===== src/rtl/pwm_io_pkg.sv =====
// Shared types and constants for the PWM capture block.
// Holds the capture FSM state type and the default counter width.
package pwm_io_pkg;

    localparam int unsigned PWM_CNT_WIDTH_DEFAULT = 16;

    typedef enum logic [1:0] {
        IDLE = 2'd0,
        HIGH = 2'd1,
        LOW  = 2'd2
    } pwm_state_e;

endpackage


===== src/rtl/pwm_edge_detect.sv =====
// Two-flop synchronizer, optional glitch filter and rise/fall detection.
// Glitch filter is built only when PWM_CAPTURE_FILTER_EN is defined.
module pwm_edge_detect
    import pwm_io_pkg::*;
#(
    parameter int unsigned FILTER_LEN = 4
) (
    input  logic CLK,
    input  logic _RST,
    input  logic pwm_i,
    output logic rise_o,
    output logic fall_o
);

    logic s1_q;
    logic s2_q;
    logic s3_q;
    logic lvl;

    always_ff @(posedge CLK or negedge _RST) begin
        if (!_RST) begin
            s1_q <= 1'b0;
            s2_q <= 1'b0;
        end else begin
            s1_q <= pwm_i;
            s2_q <= s1_q;
        end
    end

`ifdef PWM_CAPTURE_FILTER_EN
    localparam int unsigned FCW = (FILTER_LEN > 1) ? $clog2(FILTER_LEN) : 1;

    logic           filt_q;
    logic           filt_d;
    logic [FCW-1:0] fcnt_q;
    logic [FCW-1:0] fcnt_d;

    // Counts consecutive cycles the synchronized level differs from the
    // filtered level; any return to the filtered level restarts the count.
    always_comb begin
        filt_d = filt_q;
        fcnt_d = '0;
        if (s2_q != filt_q) begin
            if (fcnt_q == FCW'(FILTER_LEN - 1)) begin
                filt_d = s2_q;
            end else begin
                fcnt_d = fcnt_q + 1'b1;
            end
        end
    end

    always_ff @(posedge CLK or negedge _RST) begin
        if (!_RST) begin
            filt_q <= 1'b0;
            fcnt_q <= '0;
        end else begin
            filt_q <= filt_d;
            fcnt_q <= fcnt_d;
        end
    end

    assign lvl = filt_q;
`else
    logic unused_filter_len;
    assign unused_filter_len = ^FILTER_LEN;
    assign lvl = s2_q;
`endif

    always_ff @(posedge CLK or negedge _RST) begin
        if (!_RST) begin
            s3_q <= 1'b0;
        end else begin
            s3_q <= lvl;
        end
    end

    assign rise_o = lvl & ~s3_q;
    assign fall_o = ~lvl & s3_q;

endmodule


===== src/rtl/pwm_capture.sv =====
// PWM high-time / period capture with valid/ready result handshake.
// Optional input glitch filter enabled by defining PWM_CAPTURE_FILTER_EN.
module pwm_capture
    import pwm_io_pkg::*;
#(
    parameter int unsigned CNT_WIDTH  = PWM_CNT_WIDTH_DEFAULT,
    parameter int unsigned FILTER_LEN = 4
) (
    input  logic                 CLK,
    input  logic                 _RST,
    input  logic                 PWM_IN,
    input  logic                 CLR,
    input  logic                 READY,
    output logic                 VALID,
    output logic [CNT_WIDTH-1:0] HIGH_CNT,
    output logic [CNT_WIDTH-1:0] PERIOD_CNT,
    output logic                 OVERRUN,
    output logic                 TIMEOUT
);

    logic rise;
    logic fall;

    pwm_edge_detect #(
        .FILTER_LEN (FILTER_LEN)
    ) u_edge (
        .CLK    (CLK),
        ._RST   (_RST),
        .pwm_i  (PWM_IN),
        .rise_o (rise),
        .fall_o (fall)
    );

    pwm_state_e           state_q, state_d;
    logic [CNT_WIDTH-1:0] p_q, p_d;
    logic [CNT_WIDTH-1:0] h_q, h_d;
    logic [CNT_WIDTH-1:0] hcnt_q, hcnt_d;
    logic [CNT_WIDTH-1:0] pcnt_q, pcnt_d;
    logic                 valid_q, valid_d;
    logic                 ovr_q, ovr_d;
    logic                 to_q, to_d;
    logic                 done;

    always_comb begin
        state_d = state_q;
        p_d     = p_q;
        h_d     = h_q;
        hcnt_d  = hcnt_q;
        pcnt_d  = pcnt_q;
        valid_d = valid_q;
        ovr_d   = ovr_q;
        to_d    = to_q;
        done    = 1'b0;

        if (CLR) begin
            state_d = IDLE;
            p_d     = '0;
            h_d     = '0;
            hcnt_d  = '0;
            pcnt_d  = '0;
            valid_d = 1'b0;
            ovr_d   = 1'b0;
            to_d    = 1'b0;
        end else begin
            if (rise) begin
                to_d = 1'b0;
            end
            // Saturation outranks any edge seen on the same cycle.
            case (state_q)
                IDLE: begin
                    if (rise) begin
                        state_d = HIGH;
                        p_d     = CNT_WIDTH'(1);
                    end
                end
                HIGH: begin
                    if (p_q == '1) begin
                        state_d = IDLE;
                        to_d    = 1'b1;
                    end else if (rise) begin
                        p_d = CNT_WIDTH'(1);
                    end else begin
                        p_d = p_q + 1'b1;
                        if (fall) begin
                            state_d = LOW;
                            h_d     = p_q;
                        end
                    end
                end
                LOW: begin
                    if (p_q == '1) begin
                        state_d = IDLE;
                        to_d    = 1'b1;
                    end else if (rise) begin
                        state_d = HIGH;
                        p_d     = CNT_WIDTH'(1);
                        done    = 1'b1;
                    end else begin
                        p_d = p_q + 1'b1;
                    end
                end
                default: state_d = IDLE;
            endcase

            if (done) begin
                if (!valid_q || READY) begin
                    valid_d = 1'b1;
                    hcnt_d  = h_q;
                    pcnt_d  = p_q;
                end else begin
                    ovr_d = 1'b1;
                end
            end else if (valid_q && READY) begin
                valid_d = 1'b0;
            end
        end
    end

    always_ff @(posedge CLK or negedge _RST) begin
        if (!_RST) begin
            state_q <= IDLE;
            p_q     <= '0;
            h_q     <= '0;
            hcnt_q  <= '0;
            pcnt_q  <= '0;
            valid_q <= 1'b0;
            ovr_q   <= 1'b0;
            to_q    <= 1'b0;
        end else begin
            state_q <= state_d;
            p_q     <= p_d;
            h_q     <= h_d;
            hcnt_q  <= hcnt_d;
            pcnt_q  <= pcnt_d;
            valid_q <= valid_d;
            ovr_q   <= ovr_d;
            to_q    <= to_d;
        end
    end

    assign VALID      = valid_q;
    assign HIGH_CNT   = hcnt_q;
    assign PERIOD_CNT = pcnt_q;
    assign OVERRUN    = ovr_q;
    assign TIMEOUT    = to_q;

endmodule


===== config.mk =====
export PLATFORM = asap7
export DESIGN_NAME = pwm_capture
export DESIGN_NICKNAME = d
export VERILOG_FILES = /design/src/rtl/pwm_io_pkg.sv /design/src/rtl/pwm_edge_detect.sv /design/src/rtl/pwm_capture.sv
export SDC_FILE = /design/constraint.sdc
export NUM_CORES = 1
export LEC_CHECK = 0
export ABC_CLOCK_PERIOD_IN_PS = 260
export BUFFER_PORTS_ARGS = -buffer_cell BUFx2_ASAP7_75t_R
export CAP_MARGIN = 20
export CORE_ASPECT_RATIO = 1.4
export CORE_MARGIN = 1.2
export CORE_UTILIZATION = 60
export CORNER = BC
export DETAILED_ROUTE_END_ITERATION = 7
export GPL_TIMING_DRIVEN = 0
export PLACE_DENSITY = 0.82
export SYNTH_ARGS = -nofsm -noshare
export SYNTH_HDL_FRONTEND = slang
export SYNTH_SLANG_ARGS = --single-unit

===== constraint.sdc =====
# times in ps, capacitances in fF
create_clock -name CLK -period 260 [get_ports CLK]
set_clock_uncertainty 15 [all_clocks]
set_input_delay 52 -clock CLK [delete_from_list [all_inputs] [get_ports CLK]]
set_output_delay 52 -clock CLK [all_outputs]
set_load 10 [all_outputs]

==> metrics, run 1 <==
most common cell in the netlist DFFASRHQNx1; DIE AREA 147 um2; synth top area cells DFFASRHQNx1 48%, OAI22x1 8.5%, OR2x2 5.1%, INVx1 4.7%, AO31x2 4.5%; #FFs+latches synth 72; CP required 278 ps; share of layout cells above drive strength 1 0.348; Worst R2R Start p_q[2]$_DFFE_PN0P_; Worst slew margin 0.246; Final Max Tran Viols 0; hold_sp READY; Max IR drop VDD 0.00443 V; YS warnings 1; H-tree levels 3; Tightest Hold Check Type input port to flop; M4 Wirelength 108 um; DR iter-0 viols 82; reg2reg setup slack 7 ps; M3 Usage GRT 0.183; via/cell ratio 6.60; final setup vio count 0; clock buffer depth 2; routed wire length 1040 um; Synth top cells by count 72 x DFFASRHQNx1, 61 x INVx1, 33 x OAI22x1, 33 x OR2x2, 22 x NAND2x1; async set-reset flop share out of synthesis 1.00; GRT overflow 0; largest net degree at the start of global routing 73; Worst Reg-to-Reg Cells 6; fillcell total 471; M4 Track Usage GR 0.0215; clock sinks 72; GRT busiest layer M2; top_reg_cell synth DFFASRHQNx1; GPL Wtd Cong 0.541; clock tree from TritonCTS built; vias in the first global route 3363; first-pass GRT wire length 1680 um; cts repair resizes 0; worst hold path stage count 3; outcome finished clean; Peak Freq 3.95 GHz; WHS Endpoint OVERRUN$_DFFE_PN0P_; # IOs 40; Clock Latency Late Sink 47 ps; RR Endpoint h_q[12]$_DFFE_PN0P_; routed wire length per instance 1.80 um; PnR Total Power 0.720 mW; wl on M2 362 um; sum of negative setup slack 0 ps; Setup CP Type flop to flop; Post-Synthesis Cells 366; Worst-path clk slew 17 ps; DR pass1 iterations 4; Crit Path Max Fanout 10; Seq/Total Area, Yosys 0.483; area of the multi-input gates 23.5 um2; pre-CTS setup slack 7.81 ps; WP data arrival 270 ps; IO buf count 39; Tightest Pin Transition 241 ps; RSZ-0062 raised after global routing false; P&R area growth vs syn 19.4%; period utilization 0.973; drt drc 0; worst setup path start p_q[2]$_DFFE_PN0P_; Die X 10.6 um; Setup WS post-layout 7.11 ps; nets@finish 497; Netlist cell types 37; M2 usage 0.199; PwrDens 10700 nW/um2; Starting Density 0.626; Vias 3823; Yosys top cell by area DFFASRHQNx1; total of max-cap violations 0; diode count 0; mapped cell area 56.5 um2; Period minus WS final 253 ps; CTS root buffer BUFx4; M3 routed WL 539 um; Pleak 33.7 nW; Tot GR Track Use 0.0883; CTS buffer count 9; Synth top area share 0.483; ANT nets after route 0; crit end category flop; final hold vios 0; CORE AREA 90.3 um2; register area 27.3 um2; Core Rows 41; hpwl dp 753 um; die height 13.9 um; synthesized area per cell 0.154 um2; Startpoint Class flop
[critical path, stage by stage, from the launching register on]
cell and delay (ps):
DFFASRHQNx1 57, NOR3x1 30, AND4x1 34, AO21x1 34
BUFx2 32, NAND2x1 11, OA211x2 21
[cells by family (layout without fill, tap and decap cells)]
kind of cell	count (synthesis)	count (layout)	share of synthesized area
AND/OR/NAND/NOR	120	120	0.204
buffers and inverters	90	150	0.0996
AO/OA/AOI/OAI	82	82	0.210
flip-flops	72	72	0.483
other	1	72	0.000774
XOR/XNOR	1	1	0.00284
[sequential cells by signal, indices dropped and copies added (netlist names)]
signal       flops
p_q             16
u_edge.lvl       1
u_edge.s1_q      1
VALID            1
TIMEOUT          1
u_edge.s3_q      1
PERIOD_CNT      16
state_q          2
OVERRUN          1
HIGH_CNT        16
h_q             16
[cell type report]
cell class | count | share of cell area
Buffer | 29 | 0.0439
Clock buffer | 14 | 0.0301
Clock inverter | 2 | 0.00259
Inverter | 61 | 0.0396
Multi-Input combinational cell | 203 | 0.349
Sequential cell | 72 | 0.405
Tap cell | 82 | 0.0355
Tie cell | 72 | 0.0467
Timing Repair Buffer | 44 | 0.0482
[power breakdown]
group	leakage [nW]	switching, mW	internal, mW
Sequential	7.27	0.00727	0.250
Combinational	24.6	0.0690	0.0377
Clock	1.88	0.149	0.207
Total	33.7	0.225	0.495
[worst max-delay path by stage]
stage / end / slack, ps / depth (start not counted)
floorplan: p_q[2]$_DFFE_PN0P_ / 18 / 7
global placement: p_q[2]$_DFFE_PN0P_ / 9 / 7
detailed placement: p_q[2]$_DFFE_PN0P_ / 8 / 7
CTS: p_q[2]$_DFFE_PN0P_ / 4 / 7
global route: h_q[11]$_DFFE_PN0P_ / 2 / 6
finish: h_q[12]$_DFFE_PN0P_ / 7 / 6
[per-layer routing]
metal	up-vias	share of wire
M7	-	0
M1	1417	-
M4	34	0.10
M2	2101	0.35
M6	0	0
M3	271	0.52
M5	0	0.030
[placed cells by master, fill, tap and decap left out, types with 4 or more instances in the layout]
master        n
AO21x1        5
OR3x1        13
INVx1        61
OR2x2        33
AND3x1       11
AND4x1        9
OAI22x1      33
DFFASRHQNx1  72
BUFx12        4
NOR2x1        7
AND2x2        4
OA211x2      19
BUFx6f        7
BUFx4         9
TIEHIx1      72
OR4x1         6
NAND2x1      22
AO31x2       11
BUFx2        54
BUFx3        10
OA21x2        6
[stage by stage]
step / area [um2] / hold slack, ps / util / instances
floorplan: 59.6 / 15.8 / - / 437
global placement: 64.8 / 16.7 / 0.718 / 558
detailed placement: 64.8 / 18.0 / 0.718 / 558
CTS: 67.2 / 7.26 / 0.744 / 576
global route: 67.4 / 6.99 / 0.747 / 579
finish: 67.4 / 8.27 / 0.747 / 579
[what timing repair did]
action	4_1_cts	5_1_grt
setup endpoints to repair	0	6
hold buffers	2	0
endpoints found under the hold margin	1	0
setup buffers	0	3
(Power assumes the default switching activity.)
==> run 2, diff against run 1 <==
ABC_CLOCK_PERIOD_IN_PS = 302   (was 260)
CORE_UTILIZATION = 62   (was 60)
PLACE_DENSITY = 0.84   (was 0.82)
clock period = 302 ps   (was 260 ps; I/O delays follow)
==> metrics, run 2 (same netlist as run 1, synthesis figures left out) <==
CTS buffer count 9; wl on M2 368 um; PnR Total Power 0.582 mW; Peak Freq 3.89 GHz; Period minus WS final 257 ps; PwrDens 8710 nW/um2; final instance area 66.7 um2; slowest stage delay, CP 59 ps; Crit Path Max Fanout 10; outcome finished clean; Startpoint Class flop; hpwl dp 752 um; ANT nets after route 0; crit-path cells OR4x2 -> OR3x2 -> OR3x1 -> BUFx6f -> BUFx12f -> NAND3x2 -> AND3x2; commonest non-fill, non-tap cells in the layout 72 x DFFASRHQNx1, 72 x TIEHIx1, 61 x INVx1; Tightest Pin Transition 223 ps; Setup CP Type flop to flop; clock sinks 72; GPL Wtd Cong 0.525; clock tree from TritonCTS built; Placed Cells 558; diode count 0; sum of negative setup slack 0 ps; M4 Track Usage GR 0.0218; post-layout util 0.754; share of layout cells above drive strength 1 0.341; placed cell areas 64.8 um2; M4 Wirelength 89 um; Worst slew margin 0.303; Clock Latency Late Sink 47 ps; routed wire length 1030 um; WP data arrival 275 ps; final hold vios 0; cts repair resizes 0; Finished Layout Cells 574; M2 usage 0.201; CTS root buffer BUFx4; Starting Density 0.638; Pleak 32.9 nW; Core Rows 41; hold slack 8.53 ps; DR pass1 iterations 4; period utilization 0.852; Tot GR Track Use 0.0902; WHS Endpoint u_edge.s1_q$_DFF_PN0_; CORE AREA 88.5 um2; RR Endpoint p_q[2]$_DFFE_PN0P_; hold buffers post-CTS 1; fillcell total 447; Setup WS post-layout 44.6 ps; H-tree levels 3; DIE AREA 143 um2; Worst-path clk slew 16 ps; worst hold path stage count 2; Post-CTS Setup Bufs 0; largest net degree at the start of global routing 73; Worst Reg-to-Reg Cells 7; hold_sp PWM_IN; # IOs 40; Max IR drop VDD 0.00293 V; P&R area growth vs syn 18.2%; M3 Usage GRT 0.186; Vias 3778; M3 routed WL 537 um; via/cell ratio 6.58; DR iter-0 viols 96; routed wire length per instance 1.79 um; GRT overflow 0; Worst R2R Start p_q[9]$_DFFE_PN0P_; GRT busiest layer M2; Die X 10.5 um; reg2reg setup slack 45 ps; vias in the first global route 3397; CP required 320 ps; first-pass GRT wire length 1690 um; nets@finish 493; IO buf count 39; final setup vio count 0; clock buffer depth 2; Final Max Tran Viols 0; critical path's slowest cell DFFASRHQNx1; RSZ-0062 raised after global routing false; total of max-cap violations 0; Tightest Hold Check Type input port to flop; crit end category flop; die height 13.7 um; drt drc 0; pre-CTS setup slack 49.2 ps
[run 2: power breakdown]
| group | switching, mW | total (mW) | internal [mW] |
|---|---|---|---|
| combinational | 0.0593 | 0.0916 | 0.0323 |
| sequential | 0.00623 | 0.222 | 0.216 |
| clock | 0.120 | 0.268 | 0.148 |
[run 2: how the worst max path moves through the flow]
stage,from,to,slack [ps],cells after the start
final,p_q[9]$_DFFE_PN0P_,p_q[2]$_DFFE_PN0P_,45,7
after global routing,p_q[9]$_DFFE_PN0P_,p_q[2]$_DFFE_PN0P_,39,7
after CTS,p_q[9]$_DFFE_PN0P_,p_q[2]$_DFFE_PN0P_,47,7
after detailed placement,p_q[9]$_DFFE_PN0P_,p_q[2]$_DFFE_PN0P_,49,7
after global placement,p_q[9]$_DFFE_PN0P_,p_q[2]$_DFFE_PN0P_,51,7
after floorplan,p_q[9]$_DFFE_PN0P_,p_q[2]$_DFFE_PN0P_,60,7
[run 2: worst max-delay path, delay by kind of cell (launching register included)]
kind          cells  cell delay (ps)
flops             1               59
buf+inv           2               34
simple gates      5              131
[run 2: routing by layer]
layer,vias up,share of wire
M7,-,0
M6,0,0
M5,0,0.030
M4,32,0.087
M3,240,0.52
M2,2098,0.36
M1,1408,-
[run 2: area by class of cell]
type                    instances  area [um2]  area share
plain buffers                  29        2.96      0.0443
clock buffers                  14        1.76      0.0264
clock inverters                 1      0.0875     0.00131
inverters                      61        2.67      0.0400
multi-input cells             203        23.5       0.352
flip-flops and latches         72        27.3       0.409
well taps                      82        2.39      0.0358
tie cells                      72        3.15      0.0472
repair buffers                 40        2.92      0.0437
==> run 3, diff against run 2 <==
RECOVER_POWER = 100   (was default)
==> metrics, run 3 (same netlist as run 1, synthesis figures left out) <==
outcome finished clean; hpwl dp 752 um; Tot GR Track Use 0.0902; ANT nets after route 0; pre-CTS setup slack 49.2 ps; Vias 3751; sum of negative setup slack 0 ps; Max IR drop VDD 0.00293 V; Final Max Tran Viols 0; Tightest Pin Transition 223 ps; CTS buffer count 9; largest net degree at the start of global routing 73; Startpoint Class flop; Worst slew margin 0.303; die height 13.7 um; M4 Wirelength 87 um; Setup WS post-layout 32.0 ps; clock sinks 72; GPL Wtd Cong 0.525; PwrDens 8750 nW/um2; GRT overflow 0; Period minus WS final 270 ps; Setup CP Type flop to flop; IO buf count 39; Starting Density 0.638; clock buffer depth 2; P&R area growth vs syn 17.4%; post-layout util 0.750; fillcell total 460; area of the multi-input gates 23.3 um2; # IOs 40; cts repair resizes 0; first-pass GRT wire length 1690 um; vias in the first global route 3397; share of layout cells above drive strength 1 0.333; routed wire length 1030 um; diode count 0; wl on M2 370 um; clock tree from TritonCTS built; nets@finish 493; final hold vios 0; WP data arrival 286 ps; Tightest Hold Check Type input port to flop; DIE AREA 143 um2; DR iter-0 viols 87; hold slack 8.37 ps; via/cell ratio 6.53; routed wire length per instance 1.79 um; CTS root buffer BUFx4; RSZ-0062 raised after global routing false; CP required 318 ps; period utilization 0.894; Core Rows 41; Clock Latency Late Sink 47 ps; Pleak 32.1 nW; commonest non-fill, non-tap cells in the layout 72 x DFFASRHQNx1, 72 x TIEHIx1, 63 x BUFx2; H-tree levels 3; DR pass1 iterations 4; CORE AREA 88.5 um2; final setup vio count 0; Crit Path Max Fanout 10; register area 27.3 um2; drt drc 0; Die X 10.5 um; Peak Freq 3.70 GHz; Worst-path clk slew 16 ps; crit end category flop; total of max-cap violations 0; M3 routed WL 535 um
-- run 3: report_power, final --
group / leakage [nW] / switching (mW) / internal [mW]
clock: 1.52 / 0.120 / 0.148
sequential: 7.27 / 0.00609 / 0.216
combinational: 23.3 / 0.0591 / 0.0313
total: 32.1 / 0.185 / 0.395
-- run 3: final timing paths --
path,startpoint,to,slack (ps),cells past startpoint
max in group asynchronous,_RST,HIGH_CNT[13]$_DFFE_PN0P_,187,1
min,PWM_IN,u_edge.s1_q$_DFF_PN0_,8,2
min reg2reg,u_edge.s1_q$_DFF_PN0_,u_edge.lvl$_DFF_PN0_,17,1
max,p_q[0]$_DFFE_PN0P_,PERIOD_CNT[11]$_DFFE_PN0P_,32,7
min in group asynchronous,_RST,HIGH_CNT[4]$_DFFE_PN0P_,47,1
max reg2reg,p_q[0]$_DFFE_PN0P_,PERIOD_CNT[11]$_DFFE_PN0P_,32,7
-- run 3: routing by layer --
layer	up-vias	global-route usage	part of all wire
M2	2071	0.201	0.36
M7	-	0	0
M5	0	0.0325	0.032
M3	238	0.186	0.52
M4	33	0.0218	0.085
M6	0	0	0
M1	1409	-	-
-- run 3: per-stage QoR --
| stage | area, um2 | power, mW | instances |
|---|---|---|---|
| final | 66.3 | 0.580 | 574 |
| after floorplan | 59.6 | 0.301 | 437 |
| after global routing | 66.3 | 0.598 | 574 |
| after detailed placement | 64.8 | 0.318 | 558 |
| after CTS | 66.7 | 0.584 | 574 |
| after global placement | 64.8 | 0.317 | 558 |
-- run 3: cell type report --
cell class	instances	share of cell area
flip-flops and latches	72	0.412
repair buffers	40	0.0440
plain buffers	29	0.0415
clock buffers	14	0.0266
well taps	82	0.0361
clock inverters	1	0.00132
inverters	61	0.0402
tie cells	72	0.0475
multi-input cells	203	0.351
-- run 3: timing repair --
item / in CTS / in global routing
hold buffers: 1 / 0
hold endpoints to repair: 1 / 0
setup buffers: 0 / 0
-- run 3: worst max-delay path: stages (launching register included) --
cell         delay (ps)
DFFASRHQNx1          39
BUFx2                26
OR4x1                34
OR3x1                32
OAI21x1              22
NOR2x1               25
BUFx2                37
OAI22x1              18
